### src/rtl/conv_stream_receiver.sv
// Receives a kernel-then-feature-map beat stream and re-forms it into tagged
// 4x4 sliding windows, two per beat, for each channel of each kernel.
module conv_stream_receiver #(
  parameter int DW     = 8,
  parameter int FMAP_W = 64,
  parameter int KSZ    = 4
) (
  input  logic              clk,
  input  logic              rst_n,
  input  logic              in_start_conv,
  input  logic [2:0]        in_cfg_ci,
  input  logic [2:0]        in_cfg_co,
  input  logic [DW-1:0]     in_data0,
  input  logic [DW-1:0]     in_data1,
  input  logic [DW-1:0]     in_data2,
  input  logic [DW-1:0]     in_data3,
  input  logic [DW-1:0]     in_data4,
  input  logic [DW-1:0]     in_data5,
  input  logic [DW-1:0]     in_data6,
  input  logic [DW-1:0]     in_data7,
  output logic [16*DW-1:0]  o_kernel,
  output logic              o_kernel_valid,
  output logic [16*DW-1:0]  o_win0,
  output logic [16*DW-1:0]  o_win1,
  output logic              o_win0_valid,
  output logic              o_win1_valid,
  output logic [4:0]        o_knl_id,
  output logic [4:0]        o_chnl_id,
  output logic [5:0]        o_row,
  output logic [5:0]        o_col0,
  output logic              o_last_chnl,
  output logic              o_done,
  output logic [1:0]        dbg_state
);

  localparam int BEATS = FMAP_W / 2;
  localparam int ROWS  = FMAP_W - KSZ + 1;
  localparam int BW    = $clog2(BEATS);

  typedef enum logic [1:0] {
    S_IDLE  = 2'd0,
    S_KLOAD = 2'd1,
    S_DATA  = 2'd2,
    S_DONE  = 2'd3
  } state_t;

  state_t              state;
  logic [4:0]          nch_m1;
  logic [4:0]          nkn_m1;
  logic [4:0]          chnl;
  logic [4:0]          knl;
  logic [5:0]          row;
  logic [BW-1:0]       beat;
  logic                kbeat;
  logic [8*DW-1:0]     kstage;
  logic [4*DW-1:0]     col_a;
  logic [4*DW-1:0]     col_b;
  logic [4*DW-1:0]     col_c;

  logic [8*DW-1:0]     cur;
  logic [4*DW-1:0]     cur_even;
  logic [4*DW-1:0]     cur_odd;

  // The stream has no backpressure: every cycle in KLOAD/DATA with
  // in_start_conv high consumes exactly one beat.
  assign cur      = {in_data7, in_data6, in_data5, in_data4,
                     in_data3, in_data2, in_data1, in_data0};
  assign cur_even = cur[4*DW-1:0];
  assign cur_odd  = cur[8*DW-1:4*DW];
  assign dbg_state = state;

  function automatic logic [4:0] last_idx(input logic [2:0] code);
    return (code > 3'd3) ? 5'd31 : {code[1:0], 3'b111};
  endfunction

  function automatic logic [16*DW-1:0] make_win(input logic [4*DW-1:0] c0,
                                               input logic [4*DW-1:0] c1,
                                               input logic [4*DW-1:0] c2,
                                               input logic [4*DW-1:0] c3);
    logic [16*DW-1:0] w;
    for (int r = 0; r < 4; r++) begin
      w[DW*(4*r+0) +: DW] = c0[DW*r +: DW];
      w[DW*(4*r+1) +: DW] = c1[DW*r +: DW];
      w[DW*(4*r+2) +: DW] = c2[DW*r +: DW];
      w[DW*(4*r+3) +: DW] = c3[DW*r +: DW];
    end
    return w;
  endfunction

  always_ff @(posedge clk or negedge rst_n) begin
    if (!rst_n) begin
      state          <= S_IDLE;
      nch_m1         <= '0;
      nkn_m1         <= '0;
      chnl           <= '0;
      knl            <= '0;
      row            <= '0;
      beat           <= '0;
      kbeat          <= 1'b0;
      kstage         <= '0;
      col_a          <= '0;
      col_b          <= '0;
      col_c          <= '0;
      o_kernel       <= '0;
      o_kernel_valid <= 1'b0;
      o_win0         <= '0;
      o_win1         <= '0;
      o_win0_valid   <= 1'b0;
      o_win1_valid   <= 1'b0;
      o_knl_id       <= '0;
      o_chnl_id      <= '0;
      o_row          <= '0;
      o_col0         <= '0;
      o_last_chnl    <= 1'b0;
      o_done         <= 1'b0;
    end else begin
      o_kernel_valid <= 1'b0;
      o_win0_valid   <= 1'b0;
      o_win1_valid   <= 1'b0;
      o_last_chnl    <= 1'b0;
      o_done         <= 1'b0;

      if ((state == S_KLOAD || state == S_DATA) && !in_start_conv) begin
        // Abort: drop the stream, keep the last kernel on o_kernel.
        state     <= S_IDLE;
        chnl      <= '0;
        knl       <= '0;
        row       <= '0;
        beat      <= '0;
        kbeat     <= 1'b0;
        o_knl_id  <= '0;
        o_chnl_id <= '0;
        o_row     <= '0;
        o_col0    <= '0;
      end else begin
        case (state)
          S_IDLE: begin
            if (in_start_conv) begin
              state  <= S_KLOAD;
              nch_m1 <= last_idx(in_cfg_ci);
              nkn_m1 <= last_idx(in_cfg_co);
              chnl   <= '0;
              knl    <= '0;
              row    <= '0;
              beat   <= '0;
              kbeat  <= 1'b0;
            end
          end

          S_KLOAD: begin
            o_knl_id  <= knl;
            o_chnl_id <= chnl;
            if (!kbeat) begin
              kstage <= cur;
              kbeat  <= 1'b1;
            end else begin
              o_kernel       <= {cur, kstage};
              o_kernel_valid <= 1'b1;
              kbeat          <= 1'b0;
              row            <= '0;
              beat           <= '0;
              state          <= S_DATA;
            end
          end

          S_DATA: begin
            // col_a..col_c hold the three newest columns of the current row.
            col_a     <= col_c;
            col_b     <= cur_even;
            col_c     <= cur_odd;
            o_knl_id  <= knl;
            o_chnl_id <= chnl;
            o_row     <= row;

            if (beat == '0) begin
              o_col0 <= '0;
            end else if (beat == BW'(1)) begin
              o_col0       <= '0;
              o_win0       <= make_win(col_b, col_c, cur_even, cur_odd);
              o_win0_valid <= 1'b1;
              o_last_chnl  <= (chnl == nch_m1);
            end else begin
              o_col0       <= 6'({beat, 1'b0}) - 6'd3;
              o_win0       <= make_win(col_a, col_b, col_c, cur_even);
              o_win1       <= make_win(col_b, col_c, cur_even, cur_odd);
              o_win0_valid <= 1'b1;
              o_win1_valid <= 1'b1;
              o_last_chnl  <= (chnl == nch_m1);
            end

            if (beat == BW'(BEATS - 1)) begin
              beat <= '0;
              if (row == 6'(ROWS - 1)) begin
                row <= '0;
                if (chnl == nch_m1) begin
                  if (knl == nkn_m1) begin
                    state  <= S_DONE;
                    o_done <= 1'b1;
                  end else begin
                    chnl  <= '0;
                    knl   <= knl + 5'd1;
                    state <= S_KLOAD;
                  end
                end else begin
                  chnl  <= chnl + 5'd1;
                  state <= S_KLOAD;
                end
              end else begin
                row <= row + 6'd1;
              end
            end else begin
              beat <= beat + BW'(1);
            end
          end

          S_DONE: begin
            if (!in_start_conv) begin
              state     <= S_IDLE;
              chnl      <= '0;
              knl       <= '0;
              row       <= '0;
              beat      <= '0;
              o_knl_id  <= '0;
              o_chnl_id <= '0;
              o_row     <= '0;
              o_col0    <= '0;
            end
          end

          default: state <= S_IDLE;
        endcase
      end
    end
  end

endmodule

### config.mk
export PLATFORM = asap7
export DESIGN_NAME = conv_stream_receiver
export DESIGN_NICKNAME = d
export VERILOG_FILES = /design/src/rtl/conv_stream_receiver.sv
export SDC_FILE = /design/constraint.sdc
export NUM_CORES = 1
export LEC_CHECK = 0
export BUFFER_PORTS_ARGS = -buffer_cell BUFx3_ASAP7_75t_R
export CAP_MARGIN = 20
export CORE_AREA = 1 1 29.1 29.3
export CORNER = WC
export DETAILED_ROUTE_END_ITERATION = 8
export DIE_AREA = 0 0 30.1 30.3
export PLACE_DENSITY = 0.74
export SETUP_SLACK_MARGIN = 30.0
export SYNTH_ARGS = -nofsm -noshare
export SYNTH_HDL_FRONTEND = slang
export SYNTH_SLANG_ARGS = --single-unit
### constraint.sdc
# times in ps, capacitances in fF
create_clock -name clk -period 670 [get_ports clk]
set_input_delay 134 -clock clk [delete_from_list [all_inputs] [get_ports clk]]
set_output_delay 134 -clock clk [all_outputs]
set_load 1 [all_outputs]
==> impl_metrics.py, run 1 <==
metrics = {
    "placed_design": {
        "dp_slack_ps": 115,
        "port_buffers": 485,
        "hpwl_mm": 7.31,
        "place_area_um2": 462,
        "gp_congestion": 0.583,
    },
    "grt": {
        "grt_max_degree": 100,
        "grt_pass1_wl_mm": 15.1,
        "grt_overflow": 0,
        "grt_usage_pct": 13.3,
        "grt_pass1_vias": 24452,
    },
    "drt": {
        "drc_errors": 0,
        "firstDrtPassIters": 4,
        "wire_per_inst_um": 2.63,
        "routed_wl_mm": 10.4,
        "drt-initial-drc-count": 792,
        "vias_per_cell": 7.38,
        "ant_nets": 0,
        "routed-via-count": 29000,
    },
    "timing": {
        "skew_ps": 14.5,
        "setup_violations": 0,
        "finalCriticalPeriod_ps": 566,
        "hold_viol": 0,
        "slew_viol_final": 0,
        "slew_headroom_pct": 1.49,
        "final.setup.worst_slack_ps": 104,
        "worst_slew_pin_slew_ps": 315,
        "tns_ps": 0,
        "rsz0062_at_grt": "false",
        "fin_crit_sh_pct": 84.5,
        "fmax_mhz": 1770,
    },
    "floorplanning": {
        "die_area_um2": 912,
        "die_width_um": 30.1,
        "rows": 104,
        "initial_utilization_pct": 50.5,
        "ioPinCount": 486,
        "fp.dieH_um": 30.3,
        "core_um2": 787,
    },
    "setup_path": {
        "reg2reg_setup_slack_ps": 104,
        "slowest_delay_ps": 153,
        "ff2ff_path_depth": 6,
        "cp_data_arrival_time_ps": 664,
        "worst-path-buf-inv": 3,
        "path_max_fanout": 66,
        "cp-startpoint": "dbg_state[1]$_DFFE_PN0P_",
        "path_class": "reg2reg",
        "start_kind": "flop",
        "crit_family": "buffers and inverters",
        "critPathCaptureType": "flop",
        "critical_path.slowest_cell": "DFFASRHQNx1",
        "critical_path_required_ps": 768,
        "cp_num_cells": 6,
        "r2r-start": "dbg_state[1]$_DFFE_PN0P_",
        "path_cells": "INVx5 -> AND3x1 -> BUFx6f -> BUFx6f -> AND3x1 -> AO21x1",
    },
    "final_layout": {
        "design_area_um2": 476,
        "antenna_cells": 0,
        "nets": 3717,
        "drive_above_1_share_pct": 26.3,
        "layout_common_cells": "DFFASRHQNx1, TIEHIx1, INVx1, BUFx3, AO21x1",
        "fill_cells": 4212,
        "area_growth_pct": 19.8,
    },
    "clocking": {
        "post-cts-setup-buffers": 0,
        "numCtsBuffers": 35,
        "cts-resized-gates": 0,
        "cts_tree": "built",
        "clock_latency_ps": 136,
        "clock_path_buffers": 3,
        "h-tree-depth": 2,
        "cts.reportedPaths.clkPinSlew_ps": 23,
        "cts_sinks": 600,
        "cts_root_buf": "BUFx8",
    },
    "synthesis": {
        "ys_seq_elements": 600,
        "yosys_warnings": 1,
        "yosysSeqAreaShare_pct": 57.2,
        "ys_top_cells_by_area": "DFFASRHQNx1, AO21x1, INVx1, OA21x2, BUFx2",
        "postSynthAreaPerCell_um2": 0.147,
        "ys.flop_type": "DFFASRHQNx1",
        "postSynthCellCount": 2701,
        "synth_area_leader_cell": "DFFASRHQNx1",
        "synthArstFlopShare_pct": 100,
        "yosysUniqueCellTypes": 34,
        "netlist.area_leader.share_pct": 57.2,
        "netlist_area_um2": 398,
    },
    "outcome": {
        "status": "finished, final reports clean",
    },
    "pwr": {
        "p_leak_uw": 4.53,
        "powerDensity_nw_per_um2": 8390,
        "ir_drop_uv": 3250,
        "fin_total_pwr_uw": 4000,
    },
    "run": {
        "max_cap_violations": 0,
    },
    "min_path": {
        "hold_path_class": "in2async",
    },
}
-- worst reg2reg max path: stages (launching register included) --
cell and delay, ps:
DFFASRHQNx1 153, INVx5 42, AND3x1 65, BUFx6f 58, BUFx6f 89, AND3x1 98
AO21x1 25
-- what timing repair did --
item                                    in CTS  in global routing
hold buffers                                 1                  0
endpoints found under the setup margin       0                  0
hold endpoints to repair                     5                  0
-- cell type report --
class / instances / area [um2] / share of cell area [%]
Sequential cell: 600 / 227 / 47.7
Multi-Input combinational cell: 1332 / 128 / 27.0
Timing Repair Buffer: 550 / 49.0 / 10.3
Tie cell: 600 / 26.2 / 5.51
Inverter: 525 / 23.2 / 4.87
Clock buffer: 50 / 12.9 / 2.71
Tap cell: 261 / 7.61 / 1.60
Clock inverter: 14 / 1.62 / 0.340
-- final timing paths --
| kind | to |
|---|---|
| setup / recovery | o_win1[52]$_DFFE_PN0P_ |
| hold / removal | o_chnl_id[3]$_DFFE_PN0P_ |
| setup reg to reg | o_win1[52]$_DFFE_PN0P_ |
| hold reg to reg | o_win0[83]$_DFFE_PN0P_ |
| max in group asynchronous | o_kernel[50]$_DFFE_PN0P_ |
| min in group clk | kstage[22]$_DFFE_PN0P_ |
-- sequential cells by signal, indices dropped and copies added, names as in the netlist, 6 cells and up --
register  flops
o_win0      128
o_col0        6
kstage       64
o_kernel    128
col_b        32
row           6
col_a        32
o_win1      128
o_row         6
col_c        32
-- layer usage --
metal  vias to the layer above  GRT usage [%]  wire length (um)
M3                        2479           28.3              5300
M7                           -              0                10
M4                         385           4.13              1460
M2                       16222           29.8              3210
M6                           2              0                 0
M5                           4           2.95               381
M1                        9908              -                 -
-- power by group --
group          leakage (uW)  internal [uW]  switching, uW
Combinational          2.84            894            912
Clock                 0.300            325            299
Sequential             1.39           1370            191
Total                  4.53           2590           1400
-- logic make-up (layout without fill, tap and decap cells) --
logic type / count (synthesis) / after routing / synth area share (%)
AO/OA/AOI/OAI: 786 / 786 / 20.0
buffers and inverters: 768 / 1139 / 10.5
flip-flops: 600 / 600 / 57.2
AND/OR/NAND/NOR: 540 / 540 / 12.0
XOR/XNOR: 6 / 6 / 0.242
other: 1 / 600 / 0.0110
-- synth_stat cells, types with 19 or more instances --
cell and count:
DFFASRHQNx1 600, INVx1 523, AO21x1 374, BUFx2 225, OA21x2 174, NAND2x1 167, AND3x1 122, NOR2x1 88
OA211x2 78, AND2x2 73, OR3x1 64, AO22x1 54, AO32x1 53, OAI22x1 19
-- stage by stage --
stage	std cells	util (%)	hold slack, ps
floorplan	3300	-	79.8
global placement	3867	58.7	83.6
detailed placement	3867	58.7	84.4
CTS	3932	60.5	23.3
global route	3932	60.5	22.5
finish	3932	60.5	29.0
Note: power is estimated with default switching activity, not from simulation.
==> run 2, diff against run 1 <==
clock period = 538 ps   (was 670 ps; I/O delays follow)
==> run 2 against run 1 <==
  * Sequential cell count stayed put
  * Final area grew 1.0%
  * Largest power group unchanged
  * Non-clock buffer count is 37 higher
==> impl_metrics.py, run 2 (synthesis gave the netlist of run 1 again) <==
metrics = {
    "min_path": {
        "hold_path_class": "in2reg",
        "min_from": "in_data6[4]",
    },
    "drt": {
        "routed-via-count": 29119,
        "ant_nets": 0,
        "drc_errors": 0,
        "drt-initial-drc-count": 987,
        "wl_m4_mm": 1.47,
        "routed-wl-m3_mm": 5.31,
        "routed_wl_mm": 10.4,
        "vias_per_cell": 7.34,
        "firstDrtPassIters": 4,
        "wire_per_inst_um": 2.62,
        "m2Wirelength_mm": 3.25,
    },
    "timing": {
        "slew_viol_final": 0,
        "finalCriticalPeriod_ps": 498,
        "fin_crit_sh_pct": 92.6,
        "setup_violations": 0,
        "skew_ps": 13.3,
        "rsz0062_at_grt": "false",
        "hold_viol": 0,
        "tns_ps": 0,
        "fmax_mhz": 2010,
        "slew_headroom_pct": 14.2,
        "whs_ps": 11.2,
        "worst_slew_pin_slew_ps": 275,
    },
    "grt": {
        "grt_usage_pct": 13.3,
        "grt_pass1_wl_mm": 15.1,
        "grt_overflow": 0,
        "grt_max_degree": 101,
        "grt_pass1_vias": 24942,
    },
    "setup_path": {
        "cp-startpoint": "dbg_state[1]$_DFFE_PN0P_",
        "start_kind": "flop",
        "r2r-start": "dbg_state[1]$_DFFE_PN0P_",
        "path_class": "reg2reg",
        "critPathCaptureType": "flop",
        "cp_data_arrival_time_ps": 612,
        "critical_path_required_ps": 652,
        "path_max_fanout": 44,
    },
    "clocking": {
        "numCtsBuffers": 35,
        "clock_path_buffers": 3,
        "cts.reportedPaths.clkPinSlew_ps": 24,
        "h-tree-depth": 2,
        "clock_latency_ps": 133,
        "cts_root_buf": "BUFx8",
        "cts_tree": "built",
        "cts_sinks": 600,
        "cts-resized-gates": 0,
    },
    "floorplanning": {
        "fp.dieH_um": 30.3,
        "die_area_um2": 912,
        "die_width_um": 30.1,
        "ioPinCount": 486,
        "initial_utilization_pct": 50.5,
        "core_um2": 787,
        "rows": 104,
    },
    "run": {
        "max_cap_violations": 0,
    },
    "final_layout": {
        "layout_common_cells": "DFFASRHQNx1, TIEHIx1, INVx1, BUFx3, AO21x1",
        "biggestRegsByFlops": "o_kernel (128), o_win0 (128), o_win1 (128)",
        "post-route-util_pct": 61.2,
        "drive_above_1_share_pct": 27.0,
        "nets": 3754,
        "fill_cells": 4132,
        "area_growth_pct": 21.0,
        "antenna_cells": 0,
        "design_area_um2": 481,
    },
    "pwr": {
        "ir_drop_uv": 4330,
        "p_leak_uw": 4.66,
        "fin_total_pwr_uw": 5020,
        "power.switching_uw": 1750,
        "p_int_uw": 3270,
        "seqPwrFrac_pct": 38.7,
        "netSwitchingFraction_pct": 34.9,
        "powerDensity_nw_per_um2": 10400,
        "p_clk_share_pct": 15.7,
        "combPwrFrac_pct": 45.6,
    },
    "placed_design": {
        "hpwl_mm": 7.39,
        "port_buffers": 485,
        "place_area_um2": 465,
        "gp_congestion": 0.576,
    },
    "outcome": {
        "status": "finished, final reports clean",
    },
}
run 2: changes by cell type in the layout (fill, tap and decap cells not counted), sizes merged:
| cell | delta |
|---|---|
| BUF | +37 |
| INV | -1 |
run 2: cell type report:
cell class / count / area (um2) / area share, %
timing repair buffer: 587 / 53.5 / 11.1
multi-input combinational: 1332 / 128 / 26.7
clock buffer: 50 / 13.5 / 2.80
sequential: 600 / 227 / 47.3
tie: 600 / 26.2 / 5.45
tap: 261 / 7.61 / 1.58
clock inverter: 13 / 1.34 / 0.279
inverter: 525 / 23.2 / 4.83
run 2: critical path, cell delays in order, from the launching register on:
cell and delay (ps):
DFFASRHQNx1 115, BUFx3 51, OR3x1 63, AO21x2 55, BUFx6f 49, BUFx6f 56, AO32x1 67
run 2: power by group through the flow:
stage | registers (uW) | logic, uW | clock network [uW]
finish | 1940 | 2290 | 789
global placement | 1960 | 2250 | 0
global route | 1960 | 2400 | 821
detailed placement | 1970 | 2270 | 0
CTS | 1940 | 2280 | 789
floorplan | 1920 | 1560 | 0
run 2: worst paths after layout:
| kind | endpoint | slack [ps] | cells past startpoint |
|---|---|---|---|
| worst min register to register | o_chnl_id[4]$_DFFE_PN0P_ | 83 | 1 |
| max in group asynchronous | o_win1[25]$_DFFE_PN0P_ | 279 | 4 |
| worst min-delay path | kstage[52]$_DFFE_PN0P_ | 11 | 2 |
| worst max-delay path | o_win0[118]$_DFFE_PN0P_ | 40 | 6 |
| min in group asynchronous | o_chnl_id[0]$_DFFE_PN0P_ | 20 | 3 |
| worst max register to register | o_win0[118]$_DFFE_PN0P_ | 40 | 6 |
run 2: per-stage QoR:
stage	setup slack, ps	instances
3_5_place_dp	34.6	3893
2_1_floorplan	41.5	3300
5_1_grt	30.1	3968
6_report	39.6	3968
3_3_place_gp	38.2	3893
4_1_cts	43.1	3960
run 2: layer usage:
layer / vias to the layer above / GRT usage, % / part of all wire [%]
M3: 2553 / 28.3 / 51
M4: 389 / 3.67 / 14
M5: 6 / 2.79 / 3.4
M1: 9981 / - / -
M6: 2 / 0.0483 / 0.086
M2: 16188 / 30.5 / 31
M7: - / 0.0363 / 0.029
run 2: what timing repair did:
item	4_1_cts	5_1_grt
pin swaps	0	1
hold buffers	2	1
hold endpoints to repair	53	6
cloned	0	1
setup buffers	2	4
setup endpoints to repair	7	46
==> run 3, diff against run 2 <==
clock period = 490 ps   (was 538 ps; I/O delays follow)
==> run 3 against run 2 <==
  * Utilization up 0.97 points
  * Hold slack lost 6.1 ps
  * Fmax is 8.1% higher
  * Sequential power grew 9.8%
  * Non-clock buffer count up 88
  * Largest cell class unchanged
  * Global-route usage hardly changed
  * Count of clock-buffer cells in the layout increased by 4
==> impl_metrics.py, run 3 (synthesis gave the netlist of run 1 again) <==
metrics = {
    "outcome": {
        "status": "finished, final reports clean",
    },
    "timing": {
        "rsz0062_at_grt": "true",
        "tns_ps": 0,
        "hold_viol": 0,
        "slew_headroom_pct": 19.6,
        "final.setup.worst_slack_ps": 29.1,
        "setup_violations": 0,
        "finalCriticalPeriod_ps": 461,
        "skew_ps": 14.9,
        "worst_slew_pin_slew_ps": 257,
        "slew_viol_final": 0,
        "fin_crit_sh_pct": 94.1,
        "fmax_mhz": 2170,
    },
    "grt": {
        "grt_pass1_wl_mm": 15.2,
        "grt_usage_pct": 13.3,
        "grt_overflow": 0,
        "grt_max_degree": 133,
        "grt_pass1_vias": 25081,
    },
    "final_layout": {
        "antenna_cells": 0,
        "nets": 3841,
        "layout_common_cells": "DFFASRHQNx1, TIEHIx1, INVx1, BUFx3, AO21x1",
        "design_area_um2": 489,
        "drive_above_1_share_pct": 28.8,
        "biggestRegsByFlops": "o_kernel (128), o_win0 (128), o_win1 (128)",
        "area_growth_pct": 22.9,
    },
    "clocking": {
        "clock_latency_ps": 135,
        "cts.reportedPaths.clkPinSlew_ps": 28,
        "numCtsBuffers": 34,
        "clock_path_buffers": 3,
        "h-tree-depth": 2,
        "cts_sinks": 600,
        "cts_root_buf": "BUFx8",
        "cts_tree": "built",
    },
    "setup_path": {
        "critPathCaptureType": "flop",
        "cp_data_arrival_time_ps": 558,
        "critical_path_required_ps": 587,
        "ff2ff_path_depth": 7,
        "start_kind": "flop",
        "path_class": "reg2reg",
        "path_max_fanout": 34,
    },
    "floorplanning": {
        "initial_utilization_pct": 50.5,
        "die_area_um2": 912,
        "die_width_um": 30.1,
        "rows": 104,
        "fp.dieH_um": 30.3,
        "core_um2": 787,
        "ioPinCount": 486,
    },
    "pwr": {
        "ir_drop_uv": 3850,
        "p_leak_uw": 4.82,
        "powerDensity_nw_per_um2": 11300,
    },
    "placed_design": {
        "gp_congestion": 0.581,
        "place_area_um2": 468,
        "port_buffers": 485,
        "hpwl_mm": 7.50,
        "dp_slack_ps": 7.09,
    },
    "drt": {
        "drc_errors": 0,
        "firstDrtPassIters": 4,
        "wire_per_inst_um": 2.56,
        "ant_nets": 0,
        "routed-via-count": 29533,
        "routed_wl_mm": 10.4,
        "vias_per_cell": 7.29,
        "drt-initial-drc-count": 800,
    },
    "run": {
        "max_cap_violations": 0,
    },
    "min_path": {
        "hold_path_class": "in2reg",
        "hold_depth": 2,
    },
}
[run 3: per-stage QoR]
stage	instances	power [uW]	util, %	hold WS (ps)
floorplan	3300	3830	-	69.8
global placement	3922	4650	59.4	81.9
detailed placement	3922	4670	59.4	82.8
CTS	4026	5520	61.7	0.102
global route	4053	5710	62.1	0.0290
finish	4053	5530	62.1	5.06
[run 3: what timing repair did]
| item | in CTS | in global routing |
|---|---|---|
| resized for setup | 13 | 22 |
| gates cloned | 0 | 1 |
| hold buffers | 37 | 13 |
| hold endpoints to repair | 108 | 56 |
| pin swaps | 5 | 6 |
| setup endpoints to repair | 180 | 241 |
| setup buffers | 7 | 12 |
[run 3: final timing paths]
kind | from | endpoint | slack [ps]
worst max-delay path | dbg_state[0]$_DFFE_PN0P_ | o_win1[17]$_DFFE_PN0P_ | 29
worst min-delay path | in_data1[2] | kstage[10]$_DFFE_PN0P_ | 5
worst max register to register | dbg_state[0]$_DFFE_PN0P_ | o_win1[17]$_DFFE_PN0P_ | 29
worst min register to register | o_chnl_id[3]$_DFFE_PN0P_ | o_chnl_id[3]$_DFFE_PN0P_ | 82
max in group asynchronous | rst_n | o_kernel[75]$_DFFE_PN0P_ | 228
min in group asynchronous | rst_n | o_chnl_id[2]$_DFFE_PN0P_ | 13
[run 3: routing by layer]
layer	routed length [um]	track usage, %
M2	3210	29.9
M3	5390	28.8
M4	1420	3.70
M5	358	2.72
M6	0	0
M7	0	0
[run 3: critical path, cell delays in order (launching register included)]
cell	delay (ps)
DFFASRHQNx1	94
BUFx6f	41
BUFx2	31
AND3x2	39
NAND2x1	40
BUFx6f	53
BUFx10	51
AO21x1	44
[run 3: final cells by class]
type | count | area [um2]
clock inverter | 6 | 0.919
timing repair buffer | 675 | 61.4
tie | 600 | 26.2
tap | 261 | 7.61
fill | 4094 | 298
multi-input combinational | 1332 | 129
inverter | 525 | 23.2
clock buffer | 54 | 13.3
sequential | 600 | 227
[run 3: where the power goes]
part	total (uW)	switching (uW)	internal, uW	leakage, uW
sequential	2130	248	1880	1.39
combinational	2560	1280	1280	3.13
clock	841	392	448	0.295
total	5530	1920	3610	4.82
